This run uses the ASAP7 PDK with modified .lib files. The gates' delay, capacitance and power values were changed, so the results differ from those of the original ASAP7. The other PDK files (.lef, .gds, wire RC) are unchanged.

**src/rtl/prd_seg_if.sv**
```systemverilog
// prd_seg_if
//   Groups the two handshakes of prd_seg into one bundle:
//   - PRD fetch channel towards the ctba fetcher
//     (al2ctba_req / ctba2al_ack plus the PRD fields).
//   - Segment descriptor channel towards the bus consumer
//     (seg_valid / seg_ready plus the descriptor).
//   It also carries a read-only debug copy of the sequencer state.
//
// Handshake semantics:
//   Segment channel: a transfer happens on every rising clock edge where
//   seg_valid and seg_ready are both high. Once seg_valid rises, seg_valid,
//   seg_addr and seg_len stay constant until that edge. seg_ready may be
//   driven freely and may depend on seg_valid.
//   PRD channel: al2ctba_req rises and stays high until the edge that samples
//   ctba2al_ack. ack is a single-cycle pulse, and the PRD fields are only
//   meaningful in that cycle.
//
// Modports:
//   master - prd_seg side (drives req, segment descriptor, dbg_state)
//   slave  - fetcher / consumer side
interface prd_seg_if #(
    parameter int C_SEG_SHIFT = 12
);
    logic                   al2ctba_req;
    logic                   ctba2al_ack;
    logic [31:0]            ctba2al_addr;
    logic [21:0]            ctba2al_len;
    logic                   ctba2al_end;

    logic                   seg_valid;
    logic                   seg_ready;
    logic [31:0]            seg_addr;
    logic [C_SEG_SHIFT:0]   seg_len;

    logic [2:0]             dbg_state;

    modport master (
        output al2ctba_req,
        input  ctba2al_ack,
        input  ctba2al_addr,
        input  ctba2al_len,
        input  ctba2al_end,
        output seg_valid,
        input  seg_ready,
        output seg_addr,
        output seg_len,
        output dbg_state
    );

    modport slave (
        input  al2ctba_req,
        output ctba2al_ack,
        output ctba2al_addr,
        output ctba2al_len,
        output ctba2al_end,
        input  seg_valid,
        output seg_ready,
        input  seg_addr,
        input  seg_len,
        input  dbg_state
    );
endinterface

```
**src/rtl/prd_seg.sv**
```systemverilog
// prd_seg
//   PRD segmenter. It sits between the DMA address layer and the ctba PRD
//   fetcher. It pulls PRD entries on demand and cuts each data transfer into
//   bus segments. A segment never crosses a 2^C_SEG_SHIFT-byte aligned
//   boundary, and it never exceeds what is left of the current PRD or of the
//   transfer. A partially used PRD survives across transfers. prdbc
//   accumulates the bytes moved since the last ctx_clr.
//
// Ports:
//   sys_clk, sys_rst_n  clock, asynchronous active-low reset
//   xfer_start          pulse: start a transfer of xfer_len bytes (IDLE only)
//   xfer_len[22:0]      transfer byte count
//   ctx_clr             pulse: drop PRD context, clear prdbc, abort
//   xfer_done           one-cycle pulse at the end of a transfer
//   xfer_err            with xfer_done: the PRD table ran out
//   prdbc[31:0]         cumulative byte count
//   bus                 prd_seg_if.master: PRD fetch and segment channels,
//                       plus a debug copy of the state
module prd_seg #(
    parameter int C_SEG_SHIFT = 12
) (
    input  logic        sys_clk,
    input  logic        sys_rst_n,
    input  logic        xfer_start,
    input  logic [22:0] xfer_len,
    input  logic        ctx_clr,
    output logic        xfer_done,
    output logic        xfer_err,
    output logic [31:0] prdbc,
    prd_seg_if.master   bus
);
    // Remaining-byte counters are 23 bits so that a full 4 MiB PRD fits.
    localparam int RW = 23;
    localparam int LW = C_SEG_SHIFT + 1;
    localparam logic [LW-1:0] SEG_MAX = {1'b1, {C_SEG_SHIFT{1'b0}}};
    localparam logic [RW-1:0] PRD_4M  = 23'h40_0000;

    typedef enum logic [2:0] {
        IDLE  = 3'd0,
        FETCH = 3'd1,
        CALC  = 3'd2,
        SEG   = 3'd3,
        DONE  = 3'd4
    } state_t;

    state_t          state_q,     state_d;
    logic [31:0]     prd_addr_q,  prd_addr_d;
    logic [RW-1:0]   prd_rem_q,   prd_rem_d;
    logic            prd_end_q,   prd_end_d;
    logic [RW-1:0]   xfer_rem_q,  xfer_rem_d;
    logic            req_q,       req_d;
    logic            seg_valid_q, seg_valid_d;
    logic [31:0]     seg_addr_q,  seg_addr_d;
    logic [LW-1:0]   seg_len_q,   seg_len_d;
    logic            done_q,      done_d;
    logic            err_q,       err_d;
    logic [31:0]     prdbc_q,     prdbc_d;

    // Segment length = min(prd_rem, xfer_rem, distance to next boundary).
    // The boundary distance is at most SEG_MAX. Any counter with bits set
    // above the LW-bit range is therefore larger than the boundary distance.
    // Such a counter is clamped to SEG_MAX, so the whole compare fits in
    // LW bits.
    logic [LW-1:0] bnd;
    logic [LW-1:0] prd_rem_sat;
    logic [LW-1:0] xfer_rem_sat;
    logic [LW-1:0] lim;
    logic [LW-1:0] calc_len;

    always_comb begin
        bnd          = SEG_MAX - {1'b0, prd_addr_q[C_SEG_SHIFT-1:0]};
        prd_rem_sat  = (|prd_rem_q[RW-1:LW])  ? SEG_MAX : prd_rem_q[LW-1:0];
        xfer_rem_sat = (|xfer_rem_q[RW-1:LW]) ? SEG_MAX : xfer_rem_q[LW-1:0];
        lim          = (prd_rem_sat < xfer_rem_sat) ? prd_rem_sat : xfer_rem_sat;
        calc_len     = (bnd < lim) ? bnd : lim;
    end

    // Counter updates applied on a segment handshake.
    logic            seg_hs;
    logic [RW-1:0]   seg_len_rw;
    logic [31:0]     seg_len_32;
    logic [RW-1:0]   prd_rem_after;
    logic [RW-1:0]   xfer_rem_after;

    assign seg_hs         = seg_valid_q & bus.seg_ready;
    assign seg_len_rw     = {{(RW-LW){1'b0}}, seg_len_q};
    assign seg_len_32     = {{(32-LW){1'b0}}, seg_len_q};
    assign prd_rem_after  = prd_rem_q - seg_len_rw;
    assign xfer_rem_after = xfer_rem_q - seg_len_rw;

    always_comb begin
        state_d     = state_q;
        prd_addr_d  = prd_addr_q;
        prd_rem_d   = prd_rem_q;
        prd_end_d   = prd_end_q;
        xfer_rem_d  = xfer_rem_q;
        req_d       = req_q;
        seg_valid_d = seg_valid_q;
        seg_addr_d  = seg_addr_q;
        seg_len_d   = seg_len_q;
        done_d      = 1'b0;
        err_d       = 1'b0;
        prdbc_d     = prdbc_q;

        unique case (state_q)
            IDLE: begin
                if (xfer_start) begin
                    xfer_rem_d = xfer_len;
                    if (xfer_len == '0) begin
                        state_d = DONE;
                        done_d  = 1'b1;
                    end else if (prd_rem_q != '0) begin
                        state_d = CALC;
                    end else if (prd_end_q) begin
                        state_d = DONE;
                        done_d  = 1'b1;
                        err_d   = 1'b1;
                    end else begin
                        state_d = FETCH;
                        req_d   = 1'b1;
                    end
                end
            end

            FETCH: begin
                if (bus.ctba2al_ack) begin
                    req_d      = 1'b0;
                    prd_addr_d = bus.ctba2al_addr;
                    // A zero length field encodes a full 4 MiB entry.
                    prd_rem_d  = (bus.ctba2al_len == '0) ? PRD_4M
                                                         : {1'b0, bus.ctba2al_len};
                    prd_end_d  = bus.ctba2al_end;
                    state_d    = CALC;
                end
            end

            CALC: begin
                seg_addr_d  = prd_addr_q;
                seg_len_d   = calc_len;
                seg_valid_d = 1'b1;
                state_d     = SEG;
            end

            SEG: begin
                if (seg_hs) begin
                    seg_valid_d = 1'b0;
                    prd_addr_d  = prd_addr_q + seg_len_32;
                    prd_rem_d   = prd_rem_after;
                    xfer_rem_d  = xfer_rem_after;
                    prdbc_d     = prdbc_q + seg_len_32;
                    // A finished transfer wins over an exhausted PRD. The
                    // end flag only matters when more bytes are still owed.
                    if (xfer_rem_after == '0) begin
                        state_d = DONE;
                        done_d  = 1'b1;
                    end else if (prd_rem_after == '0 && prd_end_q) begin
                        state_d = DONE;
                        done_d  = 1'b1;
                        err_d   = 1'b1;
                    end else if (prd_rem_after == '0) begin
                        state_d = FETCH;
                        req_d   = 1'b1;
                    end else begin
                        state_d = CALC;
                    end
                end
            end

            DONE: begin
                state_d = IDLE;
            end

            default: begin
                state_d = IDLE;
            end
        endcase

        // Context clear overrides whatever the FSM decided this cycle.
        if (ctx_clr) begin
            state_d     = IDLE;
            req_d       = 1'b0;
            seg_valid_d = 1'b0;
            prd_rem_d   = '0;
            prd_end_d   = 1'b0;
            prdbc_d     = '0;
            done_d      = 1'b0;
            err_d       = 1'b0;
        end
    end

    always_ff @(posedge sys_clk or negedge sys_rst_n) begin
        if (!sys_rst_n) begin
            state_q     <= IDLE;
            prd_addr_q  <= '0;
            prd_rem_q   <= '0;
            prd_end_q   <= 1'b0;
            xfer_rem_q  <= '0;
            req_q       <= 1'b0;
            seg_valid_q <= 1'b0;
            seg_addr_q  <= '0;
            seg_len_q   <= '0;
            done_q      <= 1'b0;
            err_q       <= 1'b0;
            prdbc_q     <= '0;
        end else begin
            state_q     <= state_d;
            prd_addr_q  <= prd_addr_d;
            prd_rem_q   <= prd_rem_d;
            prd_end_q   <= prd_end_d;
            xfer_rem_q  <= xfer_rem_d;
            req_q       <= req_d;
            seg_valid_q <= seg_valid_d;
            seg_addr_q  <= seg_addr_d;
            seg_len_q   <= seg_len_d;
            done_q      <= done_d;
            err_q       <= err_d;
            prdbc_q     <= prdbc_d;
        end
    end

    assign bus.al2ctba_req = req_q;
    assign bus.seg_valid   = seg_valid_q;
    assign bus.seg_addr    = seg_addr_q;
    assign bus.seg_len     = seg_len_q;
    assign bus.dbg_state   = state_q;
    assign xfer_done       = done_q;
    assign xfer_err        = err_q;
    assign prdbc           = prdbc_q;
endmodule

```
**src/flat_wrapper.sv**
```systemverilog
// flat-port wrapper written by rule: the top's interface ports become plain ports
module prd_seg_flat 
#(
    parameter int C_SEG_SHIFT = 12
)
  (sys_clk, sys_rst_n, xfer_start, xfer_len, ctx_clr, xfer_done, xfer_err, prdbc, bus_al2ctba_req, bus_ctba2al_ack, bus_ctba2al_addr, bus_ctba2al_len, bus_ctba2al_end, bus_seg_valid, bus_seg_ready, bus_seg_addr, bus_seg_len, bus_dbg_state);
  prd_seg_if #(.C_SEG_SHIFT(C_SEG_SHIFT)) bus_i ();
  input  logic sys_clk;
  input  logic sys_rst_n;
  input  logic xfer_start;
  input  logic [22:0] xfer_len;
  input  logic ctx_clr;
  output logic xfer_done;
  output logic xfer_err;
  output logic [31:0] prdbc;
  output wire logic [$bits(bus_i.al2ctba_req)-1:0] bus_al2ctba_req;
  input wire logic [$bits(bus_i.ctba2al_ack)-1:0] bus_ctba2al_ack;
  input wire logic [$bits(bus_i.ctba2al_addr)-1:0] bus_ctba2al_addr;
  input wire logic [$bits(bus_i.ctba2al_len)-1:0] bus_ctba2al_len;
  input wire logic [$bits(bus_i.ctba2al_end)-1:0] bus_ctba2al_end;
  output wire logic [$bits(bus_i.seg_valid)-1:0] bus_seg_valid;
  input wire logic [$bits(bus_i.seg_ready)-1:0] bus_seg_ready;
  output wire logic [$bits(bus_i.seg_addr)-1:0] bus_seg_addr;
  output wire logic [$bits(bus_i.seg_len)-1:0] bus_seg_len;
  output wire logic [$bits(bus_i.dbg_state)-1:0] bus_dbg_state;
  assign bus_al2ctba_req = bus_i.al2ctba_req;
  assign bus_i.ctba2al_ack = bus_ctba2al_ack;
  assign bus_i.ctba2al_addr = bus_ctba2al_addr;
  assign bus_i.ctba2al_len = bus_ctba2al_len;
  assign bus_i.ctba2al_end = bus_ctba2al_end;
  assign bus_seg_valid = bus_i.seg_valid;
  assign bus_i.seg_ready = bus_seg_ready;
  assign bus_seg_addr = bus_i.seg_addr;
  assign bus_seg_len = bus_i.seg_len;
  assign bus_dbg_state = bus_i.dbg_state;
  prd_seg #(.C_SEG_SHIFT(C_SEG_SHIFT)) u_core (.sys_clk(sys_clk), .sys_rst_n(sys_rst_n), .xfer_start(xfer_start), .xfer_len(xfer_len), .ctx_clr(ctx_clr), .xfer_done(xfer_done), .xfer_err(xfer_err), .prdbc(prdbc), .bus(bus_i));
endmodule
```
**config.mk**
```make
export PLATFORM = asap7
export DESIGN_NAME = prd_seg_flat
export DESIGN_NICKNAME = d
export VERILOG_FILES = /design/src/rtl/prd_seg_if.sv /design/src/rtl/prd_seg.sv /design/src/flat_wrapper.sv
export SDC_FILE = /design/constraint.sdc
export NUM_CORES = 1
export LEC_CHECK = 0
export BUFFER_PORTS_ARGS = -buffer_cell BUFx2_ASAP7_75t_R
export CAP_MARGIN = 15
export CORE_ASPECT_RATIO = 1.25
export CORE_MARGIN = 1.5
export CORE_UTILIZATION = 61
export CORNER = TC
export CTS_BUF_LIST = BUFx2_ASAP7_75t_R
export CTS_CLUSTER_DIAMETER = 15
export DETAILED_ROUTE_END_ITERATION = 7
export GPL_ROUTABILITY_DRIVEN = 0
export PLACE_DENSITY = 0.84
export SLEW_MARGIN = 20
export SYNTH_ARGS = -nofsm -noshare
export SYNTH_HDL_FRONTEND = slang
export SYNTH_SLANG_ARGS = --single-unit
export TC_NLDM_LIB_FILES = /design/modified/asap7sc7p5t_AO_RVT_TT_nldm_211120.lib /design/modified/asap7sc7p5t_INVBUF_RVT_TT_nldm_220122.lib /design/modified/asap7sc7p5t_OA_RVT_TT_nldm_211120.lib /design/modified/asap7sc7p5t_SIMPLE_RVT_TT_nldm_211120.lib /design/modified/asap7sc7p5t_SEQ_RVT_TT_nldm_220123.lib
export TNS_END_PERCENT = 5
```
**constraint.sdc**
```tcl
# times in ps, capacitances in fF
create_clock -name sys_clk -period 880 [get_ports sys_clk]
set_clock_uncertainty 20 [all_clocks]
set_input_delay 88 -clock sys_clk [delete_from_list [all_inputs] [get_ports sys_clk]]
set_output_delay 88 -clock sys_clk [all_outputs]
set_load 2 [all_outputs]
```
**asap7_excerpts/config.mk**
```make
# Some lines of asap7/config.mk
# A value set with ?= is a default, which the design's own settings replace.
export DONT_USE_CELLS          = *x1p*_ASAP7* *xp*_ASAP7*
export DONT_USE_CELLS          += SDF* ICG*
export MIN_ROUTING_LAYER       ?= M2
export MIN_CLK_ROUTING_LAYER   ?= M4
export MAX_ROUTING_LAYER       ?= M7
```
**asap7_excerpts/tech.lef**
```lef
# Some lines of asap7/lef/asap7_tech_1x_201209.lef
LAYER M1
  TYPE ROUTING ;
  DIRECTION VERTICAL ;
  PITCH 0.036 ;
  WIDTH 0.018 ;
END M1
LAYER M2
  TYPE ROUTING ;
  DIRECTION HORIZONTAL ;
  WIDTH 0.018 ;
  PITCH 0.045 0.036 ;
END M2
LAYER M3
  TYPE ROUTING ;
  DIRECTION VERTICAL ;
  PITCH 0.036 ;
  WIDTH 0.018 ;
END M3
LAYER M4
  TYPE ROUTING ;
  DIRECTION HORIZONTAL ;
  PITCH 0.048 ;
  WIDTH 0.024 ;
END M4
LAYER M5
  TYPE ROUTING ;
  DIRECTION VERTICAL ;
  PITCH 0.048 ;
  WIDTH 0.024 ;
END M5
LAYER M6
  TYPE ROUTING ;
  DIRECTION HORIZONTAL ;
  PITCH 0.064 ;
  WIDTH 0.032 ;
END M6
LAYER M7
  TYPE ROUTING ;
  DIRECTION VERTICAL ;
  PITCH 0.064 ;
  WIDTH 0.032 ;
  TYPE ROUTING ;
  DIRECTION VERTICAL ;
END M7
# Some lines of asap7/lef/asap7sc7p5t_28_R_1x_220121a.lef
SITE asap7sc7p5t
  CLASS CORE ;
  SIZE 0.054 BY 0.270 ;
END asap7sc7p5t
```
**asap7_excerpts/setRC.tcl**
```tcl
# Some lines of asap7/setRC.tcl
# Resistance in kohm and capacitance in fF, per um of wire. Final timing uses extracted values instead.
set_layer_rc -layer M2 -resistance 4.62311E-02 -capacitance 1.84542E-01
set_layer_rc -layer M3 -resistance 3.63251E-02 -capacitance 1.53955E-01
set_layer_rc -layer M4 -resistance 2.03083E-02 -capacitance 1.89434E-01
set_layer_rc -layer M5 -resistance 1.93005E-02 -capacitance 1.71593E-01
set_layer_rc -layer M6 -resistance 1.18619E-02 -capacitance 1.76146E-01
set_layer_rc -layer M7 -resistance 1.25311E-02 -capacitance 1.47030E-01
set_wire_rc -signal -resistance 3.23151E-02 -capacitance 1.73323E-01
set_wire_rc -clock -resistance 5.13971E-02 -capacitance 1.44549E-01
```
**asap7_excerpts/modified/cells.lib**
```liberty
/* Modified .lib (not the original ASAP7 values) */
/* Excerpt of the modified library that the flow read. Cells: for some kinds of gate, the type with
   the most instances after synthesis. Some cells of the worst setup path after synthesis are
   included. Delay tables are given for some arcs of that path, cut to the rows and columns near its
   slews and loads. Where several tables fit an arc's edges, the slowest sets its delay; tables that
   set no delay on this path are left out. Further tables are examples, with their first few index
   points only. All files have the units and conditions of the first. Other cells, attributes and
   tables are omitted. */
/* /design/modified/asap7sc7p5t_AO_RVT_TT_nldm_211120.lib (modified) */
library (asap7sc7p5t_AO_RVT_TT_nldm_211120) {
  delay_model : table_lookup;
  capacitive_load_unit (1,ff);
  leakage_power_unit : "1pW";
  time_unit : "1ps";
  voltage_unit : "1V";
  input_threshold_pct_fall : 50;
  input_threshold_pct_rise : 50;
  nom_voltage : 0.7;
  output_threshold_pct_fall : 50;
  output_threshold_pct_rise : 50;
  slew_lower_threshold_pct_fall : 10;
  slew_lower_threshold_pct_rise : 10;
  slew_upper_threshold_pct_fall : 90;
  slew_upper_threshold_pct_rise : 90;
  lu_table_template (delay_template_7x7_x1) {
    variable_1 : input_net_transition;
    variable_2 : total_output_net_capacitance;
  }
  cell (AO21x1_ASAP7_75t_R) {
    area : 0.08748;
    leakage_power () {
      value : 111.626;
    }
    pin (Y) {
      direction : output;
      function : "(A1 * A2) + (B)";
      timing () {
        related_pin : "A1";
        timing_sense : positive_unate;
        timing_type : combinational;
        cell_rise (delay_template_7x7_x1) {
          index_1 ("5, 10");
          index_2 ("0.72, 1.44");
          values ( \
            "9.92881, 11.8776", \
            "10.5886, 12.5364" \
          );
        }
      }
    }
    pin (A1) {
      direction : input;
      capacitance : 0.722832;
    }
    pin (A2) {
      direction : input;
      capacitance : 0.741026;
    }
    pin (B) {
      direction : input;
      capacitance : 0.741958;
    }
  }
}
/* /design/modified/asap7sc7p5t_INVBUF_RVT_TT_nldm_220122.lib (modified) */
library (asap7sc7p5t_INVBUF_RVT_TT_nldm_211120) {
  lu_table_template (delay_template_7x7_x1) {
    variable_1 : input_net_transition;
    variable_2 : total_output_net_capacitance;
  }
  cell (BUFx2_ASAP7_75t_R) {
    area : 0.0729;
    leakage_power () {
      value : 58.6632;
    }
    pin (Y) {
      direction : output;
      function : "A";
      timing () {
        related_pin : "A";
        timing_sense : positive_unate;
        timing_type : combinational;
        cell_fall (delay_template_7x7_x1) {
          index_1 ("20, 40");
          index_2 ("5.76, 11.52, 23.04");
          values ( \
            "33.2961, 43.468, 63.0827", \
            "40.2539, 50.3603, 69.8877" \
          );
        }
      }
    }
    pin (A) {
      direction : input;
      capacitance : 0.539622;
    }
  }
  cell (INVx1_ASAP7_75t_R) {
    area : 0.04374;
    leakage_power () {
      value : 42.9734;
    }
    pin (Y) {
      direction : output;
      function : "!A";
      timing () {
        related_pin : "A";
        timing_sense : negative_unate;
        timing_type : combinational;
        cell_rise (delay_template_7x7_x1) {
          index_1 ("20, 40");
          index_2 ("5.76, 11.52, 23.04");
          values ( \
            "28.238, 47.8864, 87.4402", \
            "34.7669, 54.3863, 93.7843" \
          );
        }
      }
    }
    pin (A) {
      direction : input;
      capacitance : 0.824504;
    }
  }
}
/* /design/modified/asap7sc7p5t_OA_RVT_TT_nldm_211120.lib (modified) */
library (asap7sc7p5t_OA_RVT_TT_nldm_211120) {
  lu_table_template (delay_template_7x7_x1) {
    variable_1 : input_net_transition;
    variable_2 : total_output_net_capacitance;
  }
  power_lut_template (power_template_7x7_x1) {
    variable_1 : input_transition_time;
    variable_2 : total_output_net_capacitance;
  }
  cell (OA21x2_ASAP7_75t_R) {
    area : 0.10206;
    leakage_power () {
      value : 83.5763;
    }
    pin (Y) {
      direction : output;
      function : "(A1 * B) + (A2 * B)";
      timing () {
        related_pin : "A2";
        timing_sense : positive_unate;
        timing_type : combinational;
        cell_rise (delay_template_7x7_x1) {
          index_1 ("5, 10");
          index_2 ("1.44, 2.88");
          values ( \
            "20.4887, 24.1613", \
            "21.9589, 25.6327" \
          );
        }
      }
      internal_power () {
        related_pin : "B";
        when : "(!A1 * A2)";
        rise_power (power_template_7x7_x1) {
          index_1 ("5, 10, 20");
          index_2 ("1.44, 2.88");
          values ( \
            "0.293491, 0.307673", \
            "0.287234, 0.300989", \
            "0.280163, 0.286531" \
          );
        }
      }
    }
    pin (A1) {
      direction : input;
      capacitance : 0.549137;
    }
    pin (A2) {
      direction : input;
      capacitance : 0.579042;
    }
    pin (B) {
      direction : input;
      capacitance : 0.566927;
    }
  }
}
/* /design/modified/asap7sc7p5t_SIMPLE_RVT_TT_nldm_211120.lib (modified) */
library (asap7sc7p5t_SIMPLE_RVT_TT_nldm_211120) {
  lu_table_template (delay_template_7x7_x1) {
    variable_1 : input_net_transition;
    variable_2 : total_output_net_capacitance;
  }
  power_lut_template (power_template_7x7_x1) {
    variable_1 : input_transition_time;
    variable_2 : total_output_net_capacitance;
  }
  cell (AND2x2_ASAP7_75t_R) {
    area : 0.08748;
    leakage_power () {
      value : 65.9058;
    }
    pin (Y) {
      direction : output;
      function : "(A * B)";
    }
    pin (A) {
      direction : input;
      capacitance : 0.497826;
    }
    pin (B) {
      direction : input;
      capacitance : 0.542112;
    }
  }
  cell (AND3x1_ASAP7_75t_R) {
    area : 0.08748;
    pin (Y) {
      direction : output;
      function : "(A * B * C)";
      timing () {
        related_pin : "C";
        timing_sense : positive_unate;
        timing_type : combinational;
        cell_rise (delay_template_7x7_x1) {
          index_1 ("5, 10, 20");
          index_2 ("0.72, 1.44, 2.88");
          values ( \
            "14.913, 17.3122, 21.4525", \
            "15.542, 17.9371, 22.0722", \
            "16.6629, 19.0517, 23.1768" \
          );
        }
      }
    }
    pin (A) {
      direction : input;
      capacitance : 0.607448;
    }
    pin (B) {
      direction : input;
      capacitance : 0.569605;
    }
    pin (C) {
      direction : input;
      capacitance : 0.568859;
    }
  }
  cell (FAx1_ASAP7_75t_R) {
    area : 0.20412;
    pin (CON) {
      direction : output;
      function : "(!A * !B) + (!A * !CI) + (!B * !CI)";
      timing () {
        related_pin : "A";
        timing_sense : negative_unate;
        timing_type : combinational;
        when : "(!B * CI)";
        cell_fall (delay_template_7x7_x1) {
          index_1 ("40, 80, 160");
          index_2 ("0.72, 1.44, 2.88");
          values ( \
            "22.3425, 26.9498, 35.4738", \
            "28.2037, 33.7709, 43.6172", \
            "36.0862, 43.3894, 55.5382" \
          );
        }
      }
    }
    pin (SN) {
      direction : output;
      function : "(A * B * !CI) + (A * !B * CI) + (!A * B * CI) + (!A * !B * !CI)";
    }
    pin (A) {
      direction : input;
      capacitance : 2.00966;
    }
    pin (B) {
      direction : input;
      capacitance : 2.19638;
    }
    pin (CI) {
      direction : input;
      capacitance : 1.64391;
    }
  }
  cell (MAJx2_ASAP7_75t_R) {
    area : 0.13122;
    leakage_power () {
      value : 121.917;
    }
    pin (Y) {
      direction : output;
      function : "(A * B) + (A * C) + (B * C)";
    }
    pin (A) {
      direction : input;
      capacitance : 0.65738;
    }
    pin (B) {
      direction : input;
      capacitance : 1.24048;
    }
    pin (C) {
      direction : input;
      capacitance : 1.05491;
    }
  }
  cell (NAND2x1_ASAP7_75t_R) {
    area : 0.08748;
    leakage_power () {
      value : 71.1637;
    }
    pin (Y) {
      direction : output;
      function : "(!A) + (!B)";
      timing () {
        related_pin : "A";
        timing_sense : negative_unate;
        timing_type : combinational;
        cell_rise (delay_template_7x7_x1) {
          index_1 ("5, 10");
          index_2 ("0.72, 1.44, 2.88");
          values ( \
            "10.7922, 13.875, 19.8877", \
            "12.5762, 15.7602, 21.7528" \
          );
        }
      }
    }
    pin (A) {
      direction : input;
      capacitance : 1.26743;
    }
    pin (B) {
      direction : input;
      capacitance : 1.26762;
    }
  }
  cell (NOR2x1_ASAP7_75t_R) {
    area : 0.08748;
    leakage_power () {
      value : 35.287;
    }
    pin (Y) {
      direction : output;
      function : "(!A * !B)";
      timing () {
        related_pin : "A";
        timing_sense : negative_unate;
        timing_type : combinational;
        cell_rise (delay_template_7x7_x1) {
          index_1 ("5, 10, 20");
          index_2 ("0.72, 1.44");
          values ( \
            "5.60268, 7.29635", \
            "6.51035, 8.2174", \
            "7.95149, 9.85099" \
          );
        }
      }
    }
    pin (A) {
      direction : input;
      capacitance : 0.961306;
    }
    pin (B) {
      direction : input;
      capacitance : 0.976493;
    }
  }
  cell (OR3x1_ASAP7_75t_R) {
    area : 0.08748;
    leakage_power () {
      value : 87.92;
    }
    pin (Y) {
      direction : output;
      function : "(A) + (B) + (C)";
      timing () {
        related_pin : "A";
        timing_sense : positive_unate;
        timing_type : combinational;
        cell_rise (delay_template_7x7_x1) {
          index_1 ("5, 10");
          index_2 ("0.72, 1.44");
          values ( \
            "9.57938, 11.7828", \
            "10.7859, 12.9851" \
          );
        }
      }
    }
    pin (A) {
      direction : input;
      capacitance : 0.550103;
    }
    pin (B) {
      direction : input;
      capacitance : 0.514348;
    }
    pin (C) {
      direction : input;
      capacitance : 0.514614;
    }
  }
  cell (TIEHIx1_ASAP7_75t_R) {
    area : 0.04374;
    leakage_power () {
      value : 0.385807;
    }
    pin (H) {
      direction : output;
      function : "1";
    }
  }
  cell (XNOR2x2_ASAP7_75t_R) {
    area : 0.16038;
    leakage_power () {
      value : 125.365;
    }
    pin (Y) {
      direction : output;
      function : "(A * B) + (!A * !B)";
      timing () {
        related_pin : "B";
        timing_sense : negative_unate;
        timing_type : combinational;
        when : "!A";
        cell_rise (delay_template_7x7_x1) {
          index_1 ("10, 20");
          index_2 ("1.44, 2.88");
          values ( \
            "18.1398, 20.1409", \
            "19.9605, 21.9767" \
          );
        }
      }
      internal_power () {
        related_pin : "B";
        when : "!A";
        rise_power (power_template_7x7_x1) {
          index_1 ("5, 10");
          index_2 ("1.44, 2.88, 5.76");
          values ( \
            "0.597423, 0.606985, 0.616382", \
            "0.592593, 0.601759, 0.610811" \
          );
        }
      }
    }
    pin (A) {
      direction : input;
      capacitance : 1.16719;
    }
    pin (B) {
      direction : input;
      capacitance : 1.12842;
    }
  }
}
/* /design/modified/asap7sc7p5t_SEQ_RVT_TT_nldm_220123.lib (modified) */
library (asap7sc7p5t_SEQ_RVT_TT_nldm_220123) {
  lu_table_template (delay_template_7x7) {
    variable_1 : input_net_transition;
    variable_2 : total_output_net_capacitance;
  }
  power_lut_template (passive_power_template_7x1) {
    variable_1 : input_transition_time;
  }
  cell (DFFASRHQNx1_ASAP7_75t_R) {
    area : 0.37908;
    leakage_power () {
      value : 204.874;
    }
    pin (QN) {
      direction : output;
      function : "IQN";
      timing () {
        related_pin : "CLK";
        timing_sense : non_unate;
        timing_type : rising_edge;
        cell_fall (delay_template_7x7) {
          index_1 ("5, 10");
          index_2 ("1.44, 2.88, 5.76");
          values ( \
            "49.413, 57.1337, 68.5485", \
            "50.8792, 58.6036, 70.0183" \
          );
        }
      }
    }
    pin (CLK) {
      direction : input;
      capacitance : 0.444383;
      internal_power () {
        when : "(!D * !RESETN * !SETN * !QN)";
        rise_power (passive_power_template_7x1) {
          index_1 ("5, 10, 20");
          values ( \
            "0.515337, 0.509728, 0.50031" \
          );
        }
      }
    }
    pin (D) {
      direction : input;
      capacitance : 0.539212;
    }
    pin (RESETN) {
      direction : input;
      capacitance : 0.710198;
    }
    pin (SETN) {
      direction : input;
      capacitance : 1.03627;
    }
    ff (IQN,IQNN) {
      clear : "!SETN";
      clocked_on : "CLK";
      next_state : "!D";
      preset : "!RESETN";
    }
  }
}
```
The following results are with the modified .lib, not the original.
Yosys cells after proc, flatten, opt, wreduce, memory -nomap -nowiden --
Cells that the tools add are included. Widths: inputs -> output; s select.
Word-level totals: memories 0, output and inout port bits 84, latch bits 0, memory bits (writable) 0, register bits after elaboration 163, logic and storage cells 122, memory bits (read-only) 0
Operators by class: reductions and logical operators 26, bitwise logic cells 1, shift-type cells 0, div/mod/pow operators 0, $lt $le $gt $ge 2, muxes and demuxes 61, $add $sub $neg 5, equal/unequal tests 15, $mul 0
Operators by type and width (number):
- $mux 32 | 5
- $mux 23 | 6
- $pmux 23 s2 | 2
- $logic_not 23->1 | 3
- $add 32x13->32 | 2
- $pmux 32 s2 | 1
- $mux 13 | 4
- $sub 23x13->23 | 2
- $mux 1 | 28
- $mux 3 | 9
- $lt 13x13->1 | 2
- $reduce_bool 23->1 | 1
- $logic_not 22->1 | 1
- $ne 3x3->1 const B | 7
- $reduce_or 10->1 | 2
- $sub 13x12->13 const A | 1
- $pmux 3 s4 | 1
- $reduce_and 3->1 | 4
- $reduce_bool 2->1 | 6
- $reduce_and 10->1 | 1
- $eq 3x2->1 const B | 2
- $ne 3x2->1 const B | 2
- $pmux 1 s2 | 3
- $reduce_and 2->1 | 3
- 10 further kinds | 12

Depth between registers and ports, before layout --
depth in word-level cells 8, depth in mapped cells 20, mapped depth without buffers 18

Least setup slack after synthesis --
Ideal clock, no wire load.
path type register -> register, start point register u_core.seg_len_q[1], in the netlist u_core.bus.seg_len[1], end point register u_core.prdbc_q[12], in the netlist u_core.prdbc[12], stages on the path, launching flop included 17, path slack 320.6 ps, required time 844.0 ps, setup time 16.0 ps, arrival 523.4 ps, clock period less this slack 559.4 ps, cells stage by stage DFFASRHQNx1 -> BUFx2 -> INVx1 -> FAx1 -> MAJx2 -> MAJx2 -> MAJx2 -> MAJx2 -> MAJx2 -> MAJx2 -> MAJx2 -> MAJx2 -> MAJx2 -> MAJx2 -> XNOR2x2 -> AND3x1 -> OA21x2
On the way: cells in the longest elaborated chain, start to end 4
Ends and longest elaborated chain:
- start: declaration | RTL line prd_seg.sv:54 | logic [LW-1:0] seg_len_q, seg_len_d;
- start signal: assignment | RTL line prd_seg.sv:214 | seg_len_q <= seg_len_d;
- $add 32x13->32 | RTL line prd_seg.sv:150 | prdbc_d = prdbc_q + seg_len_32;
- $mux 32 | RTL line prd_seg.sv:145 | if (seg_hs) begin
- $mux 32 | RTL line prd_seg.sv:105 | unique case (state_q)
- $mux 32 | RTL line prd_seg.sv:179 | if (ctx_clr) begin
- end signal: assignment | RTL line prd_seg.sv:217 | prdbc_q <= prdbc_d;
- end: declaration | RTL line prd_seg.sv:57 | logic [31:0] prdbc_q, prdbc_d;
Every way passes these cells. The select of a mux whose other input is x is not followed. A chain may end at the register's enable or synchronous reset.

Worst setup path in the final report --
start point register u_core.xfer_rem_q[13], end point register u_core.seg_len_q[0], in the netlist u_core.bus.seg_len[0]
On the way: cells in the longest elaborated chain, start to end 6
Ends and longest elaborated chain:
- start: declaration | RTL line prd_seg.sv:50 | logic [RW-1:0] xfer_rem_q, xfer_rem_d;
- start signal: assignment | RTL line prd_seg.sv:210 | xfer_rem_q <= xfer_rem_d;
- $reduce_or 10->1 (*) | RTL line prd_seg.sv:73 | xfer_rem_sat = (|xfer_rem_q[RW-1:LW]) ? SEG_MAX : xfer_rem_q[LW-1:0];
- $mux 13 (*) | RTL line prd_seg.sv:73
- $lt 13x13->1 | RTL line prd_seg.sv:74 | lim = (prd_rem_sat < xfer_rem_sat) ? prd_rem_sat : xfer_rem_sat;
- $mux 13 (*) | RTL line prd_seg.sv:74
- $lt 13x13->1 | RTL line prd_seg.sv:75 | calc_len = (bnd < lim) ? bnd : lim;
- $mux 13 (*) | RTL line prd_seg.sv:75
Every way passes the cells marked *; elsewhere a longest branch is shown, timed or not.

The excerpt's cells in the synthesized netlist --
Cells by type:
- DFFASRHQNx1 | number 163, total area 61.790 um^2
- INVx1 | number 145, total area 6.342 um^2
- NAND2x1 | number 115, total area 10.060 um^2
- BUFx2 | number 109, total area 7.946 um^2
- OA21x2 | number 103, total area 10.512 um^2
- AO21x1 | number 101, total area 8.835 um^2
- XNOR2x2 | number 88, total area 14.113 um^2
- AND2x2 | number 78, total area 6.823 um^2
- OR3x1 | number 61, total area 5.336 um^2
- AND3x1 | number 52, total area 4.549 um^2
- MAJx2 | number 48, total area 6.299 um^2
- NOR2x1 | number 36, total area 3.149 um^2
- FAx1 | number 5, total area 1.021 um^2
- TIEHIx1 | number 1, total area 0.044 um^2
- other types (30) | number 386, total area 49.164 um^2
- all cells | number 1491, total area 195.984 um^2

Worst setup path after synthesis, arc by arc --
Ideal clock, no wire load.
Start of the path: path type register -> register, clock arrival at the launching flip-flop 0.0 ps
Arcs:
- DFFASRHQNx1 | arc CLK -> QN, edge in and out rise -> fall, input slew 0.0 ps, load capacitance 2.55 fF, arc delay 53.9 ps, arrival at the output 53.9 ps
- BUFx2 | arc A -> Y, edge in and out fall -> fall, input slew 30.4 ps, load capacitance 8.27 fF, arc delay 41.3 ps, arrival at the output 95.2 ps
- INVx1 | arc A -> Y, edge in and out fall -> rise, input slew 33.4 ps, load capacitance 8.57 fF, arc delay 42.2 ps, arrival at the output 137.4 ps
- FAx1 | arc A -> CON, edge in and out rise -> fall, input slew 68.4 ps, load capacitance 2.06 fF, arc delay 35.8 ps, arrival at the output 173.3 ps
- MAJx2 | arc C -> Y, edge in and out fall -> fall, input slew 45.3 ps, load capacitance 1.05 fF, arc delay 36.2 ps, arrival at the output 209.4 ps
- MAJx2 | arc C -> Y, edge in and out fall -> fall, input slew 11.1 ps, load capacitance 2.06 fF, arc delay 29.9 ps, arrival at the output 239.4 ps
- MAJx2 | arc C -> Y, edge in and out fall -> fall, input slew 14.4 ps, load capacitance 1.05 fF, arc delay 28.4 ps, arrival at the output 267.8 ps
- MAJx2 | arc C -> Y, edge in and out fall -> fall, input slew 10.8 ps, load capacitance 2.06 fF, arc delay 29.9 ps, arrival at the output 297.7 ps
- MAJx2 | arc C -> Y, edge in and out fall -> fall, input slew 14.4 ps, load capacitance 1.05 fF, arc delay 28.5 ps, arrival at the output 326.2 ps
- MAJx2 | arc C -> Y, edge in and out fall -> fall, input slew 11.1 ps, load capacitance 2.06 fF, arc delay 30.0 ps, arrival at the output 356.1 ps
- MAJx2 | arc C -> Y, edge in and out fall -> fall, input slew 14.4 ps, load capacitance 1.05 fF, arc delay 28.5 ps, arrival at the output 384.6 ps
- MAJx2 | arc C -> Y, edge in and out fall -> fall, input slew 11.3 ps, load capacitance 2.06 fF, arc delay 30.0 ps, arrival at the output 414.6 ps
- MAJx2 | arc C -> Y, edge in and out fall -> fall, input slew 14.4 ps, load capacitance 1.05 fF, arc delay 28.5 ps, arrival at the output 443.1 ps
- MAJx2 | arc C -> Y, edge in and out fall -> fall, input slew 11.3 ps, load capacitance 1.00 fF, arc delay 27.5 ps, arrival at the output 470.5 ps
- XNOR2x2 | arc B -> Y, edge in and out fall -> rise, input slew 11.1 ps, load capacitance 1.82 fF, arc delay 18.9 ps, arrival at the output 489.4 ps
- AND3x1 | arc C -> Y, edge in and out rise -> rise, input slew 9.1 ps, load capacitance 0.58 fF, arc delay 15.0 ps, arrival at the output 504.3 ps
- OA21x2 | arc A2 -> Y, edge in and out rise -> rise, input slew 8.0 ps, load capacitance 0.54 fF, arc delay 19.1 ps, arrival at the output 523.4 ps
End of the path: arrival 523.4 ps, required time 844.0 ps, path slack 320.6 ps

The following results are with the modified .lib, not the original.
==> run metrics <==
status finished, final reports clean; final slew viol count 0; M2 Wirelength around 1500 um; largest net degree at the start of global routing 96; Worst-Margin Slew about 260 ps; Die Width 19.0 um; share of layout cells above drive strength 1 39.6%; final setup margin 261 ps; Seq/Total Area, Yosys a little under a third; most frequent cell after synthesis DFFASRHQNx1; crit path max fanout 26; worst-skew pair later-pin latency ~99 ps; Post-synth ARST share 100%; design area 221 um^2; vias per cell 7.91; most used cell, CP OA21x2; CP Cell Sequence NAND3x1 -> OR4x1 -> OA21x2 -> OA21x2 -> OR4x1 -> OR3x1 -> NAND2x2 -> OA21x2 -> XOR2x2 -> AO221x1 -> AO21x1 -> OA31x2 -> NAND3x1 -> AO31x2; Synth top area share roughly a third; fillers between 1,500 and 2,000; Cell Rows 73; final number of setup-violating endpoints 0; ranking of synthesized cells by area DFFASRHQNx1 (32%), XNOR2x2 (7.2%), OA21x2 (5.4%), NAND2x1 (5.1%), AO21x1 (4.5%); core area 315 um^2; #FFs+latches synth 163; Initial DRC Count 354; CTS Root Cell BUFx2; vias 15,600; setup TNS 0 ps; PD cells roughly 8900 nW/um^2; critical path capture point type register; Ports 168; CP top delay family simple AND/OR/NAND/NOR gates; area grow syn2layout 12.5%; Leak 0.102 uW; Top FF cell, synth DFFASRHQNx1; Clock Sinks 163; # port buffers 167; vias in the first global route 14,000; period utilization 70.4%; crit start category register; area post-placement 210 um^2; Fin Hold WS about 4.6 ps; worst stage delay on the critical path roughly 86 ps; count of cell types in the netlist 44; Max H-tree Level 4; number of buffer and inverter stages on the critical path 0; Final Hold Vio Count 0; DRT antenna net count 0; Commonest cells post-synth DFFASRHQNx1 (163), INVx1 (145), NAND2x1 (115); critical setup path kind register to register; largest area contributor in the netlist DFFASRHQNx1; worst relative slew slack 17.8%; Tot GR Track Use 12.7%; CTS max path bufs 2; Mapped Avg Cell Area 0.131 um^2; synthesized area 196 um^2; max_cap viols 0; WL/cell around 2.4 um; initial core utilization 62.2%; ant diodes 0; die area 438 um^2; Final nets 1,906; FF-to-FF setup slack 261 ps; total CTS buffers 17; RSZ-0062 raised after global routing no; clk slew on worst S/H paths 50 ps; min Tclk post-route between 600 and 700 ps; pre-CTS setup slack 279 ps; Hold WC Path Type primary input to register; M3 wire len 2470 um; critical path arrival 681 ps; first-pass detailed-route iteration total 6; CTS tree built; Max Fclk approximately 1600 MHz; WP data required between 900 and 1000 ps; DR WL M4 574 um; Max IR drop VDD 4350 uV; Yosys warnings 1; die height about 23 um; critical path's slowest cell DFFASRHQNx1; first-pass GRT wire length roughly 7300 um; Synth Instances 1,491; global route total overflow 0; Residual DRC 0; DP HPWL 3500 um; WL final 4740 um
[layout make-up]
| class | instances | area [um^2] | share of cell area (%) |
|---|---|---|---|
| multi-input cells | 1059 | 118 | 53.6 |
| flip-flops and latches | 163 | 61.8 | 28.0 |
| repair buffers | 268 | 20.3 | 9.19 |
| tie cells | 163 | 7.13 | 3.23 |
| inverters | 145 | 6.34 | 2.88 |
| well taps | 146 | 4.26 | 1.93 |
| clock inverters | 15 | 1.40 | 0.635 |
| clock buffers | 17 | 1.24 | 0.562 |
[cell families after synthesis]
logic type               Yosys count  synth area share (%)
XOR/XNOR                         106                  8.67
adder cells (fa/ha/maj)           53                  3.73
flip-flops                       163                  31.5
other                              1                0.0223
buffers and inverters            268                  8.20
AND/OR/NAND/NOR                  465                  21.9
AO/OA/AOI/OAI                    435                  26.0
[power by group]
part / leakage [uW] / total, uW / switching, uW / internal [uW]
Sequential: 0.0200 / 741 / 163 / 578
Combinational: 0.0808 / 1090 / 457 / 628
Clock: 0.00161 / 130 / 88.0 / 42.4
[worst register-to-register path, stage by stage, from the launching register on]
cell,delay (ps)
DFFASRHQNx1,86
NAND3x1,27
OR4x1,53
OA21x2,38
OA21x2,26
OR4x1,27
OR3x1,45
NAND2x2,49
OA21x2,47
XOR2x2,19
AO221x1,18
AO21x1,12
OA31x2,71
NAND3x1,52
AO31x2,15
[through the flow]
step           power, uW  cells  util (%)
2_1_floorplan       1730   1653         -
3_3_place_gp        1800   1849      66.8
3_5_place_dp        1810   1849      66.8
4_1_cts             1940   1945      69.1
5_1_grt             2010   1976      70.0
6_report            1960   1976      70.0
[sequential cells by signal, summed over array words and instances, names as in the netlist]
register / flops
u_core.bus.al2ctba_req: 1
u_core.bus.dbg_state: 3
u_core.bus.seg_addr: 32
u_core.bus.seg_len: 13
u_core.bus.seg_valid: 1
u_core.prd_addr_q: 32
u_core.prd_end_q: 1
u_core.prd_rem_q: 23
u_core.prdbc: 32
u_core.xfer_done: 1
u_core.xfer_err: 1
u_core.xfer_rem_q: 23
[per-layer routing]
metal | up-vias | part of all wire (%) | global-route usage (%)
M7 | - | 0 | 0
M2 | 8606 | 32 | 28.2
M1 | 5676 | - | -
M4 | 142 | 12 | 2.93
M6 | 0 | 0.063 | 0
M3 | 1198 | 52 | 27.2
M5 | 2 | 3.3 | 3.11
[path summary, 6_finish.rpt]
kind                                       startpoint                      end  cells past startpoint
worst min-delay path                      xfer_len[9]     u_core.xfer_rem_q[9]                      4
max in group asynchronous                   sys_rst_n      u_core.prd_rem_q[4]                      3
worst min register to register  u_core.prd_addr_q[13]    u_core.prd_addr_q[13]                      1
worst max-delay path            u_core.xfer_rem_q[13]    u_core.bus.seg_len[0]                     14
min in group asynchronous                   sys_rst_n  u_core.bus.seg_addr[23]                      2
worst max register to register  u_core.xfer_rem_q[13]    u_core.bus.seg_len[0]                     14
[layout by cell type, fill, tap and decap left out, types with 5 or more instances in the layout]
cell type	synthesis	routed
AO31x2	7	7
FAx1	5	5
NOR2x1	36	36
XNOR2x2	88	88
OAI21x1	43	43
AND3x1	52	52
BUFx2	109	276
AO21x1	101	101
AO22x1	18	18
MAJx2	48	48
AOI21x1	30	30
OA31x2	5	5
AOI22x1	33	33
OAI22x1	19	19
OR4x1	23	23
NAND3x1	7	7
DFFASRHQNx1	163	163
AND5x1	8	8
OR5x1	16	16
AND4x1	29	29
OR2x2	36	36
TIEHIx1	1	163
NAND2x1	115	115
AO32x1	14	14
OA21x2	103	103
OA22x2	11	11
INVx1	145	146
AND2x2	78	78
XOR2x2	18	18
AO221x1	20	20
OA211x2	23	23
OR3x1	61	61
[timing repair]
item	in CTS	in global routing
hold buffers	64	29
hold endpoints to repair	60	36
setup buffers	0	0
gates resized for setup	0	0
(Power assumes the default switching activity.)
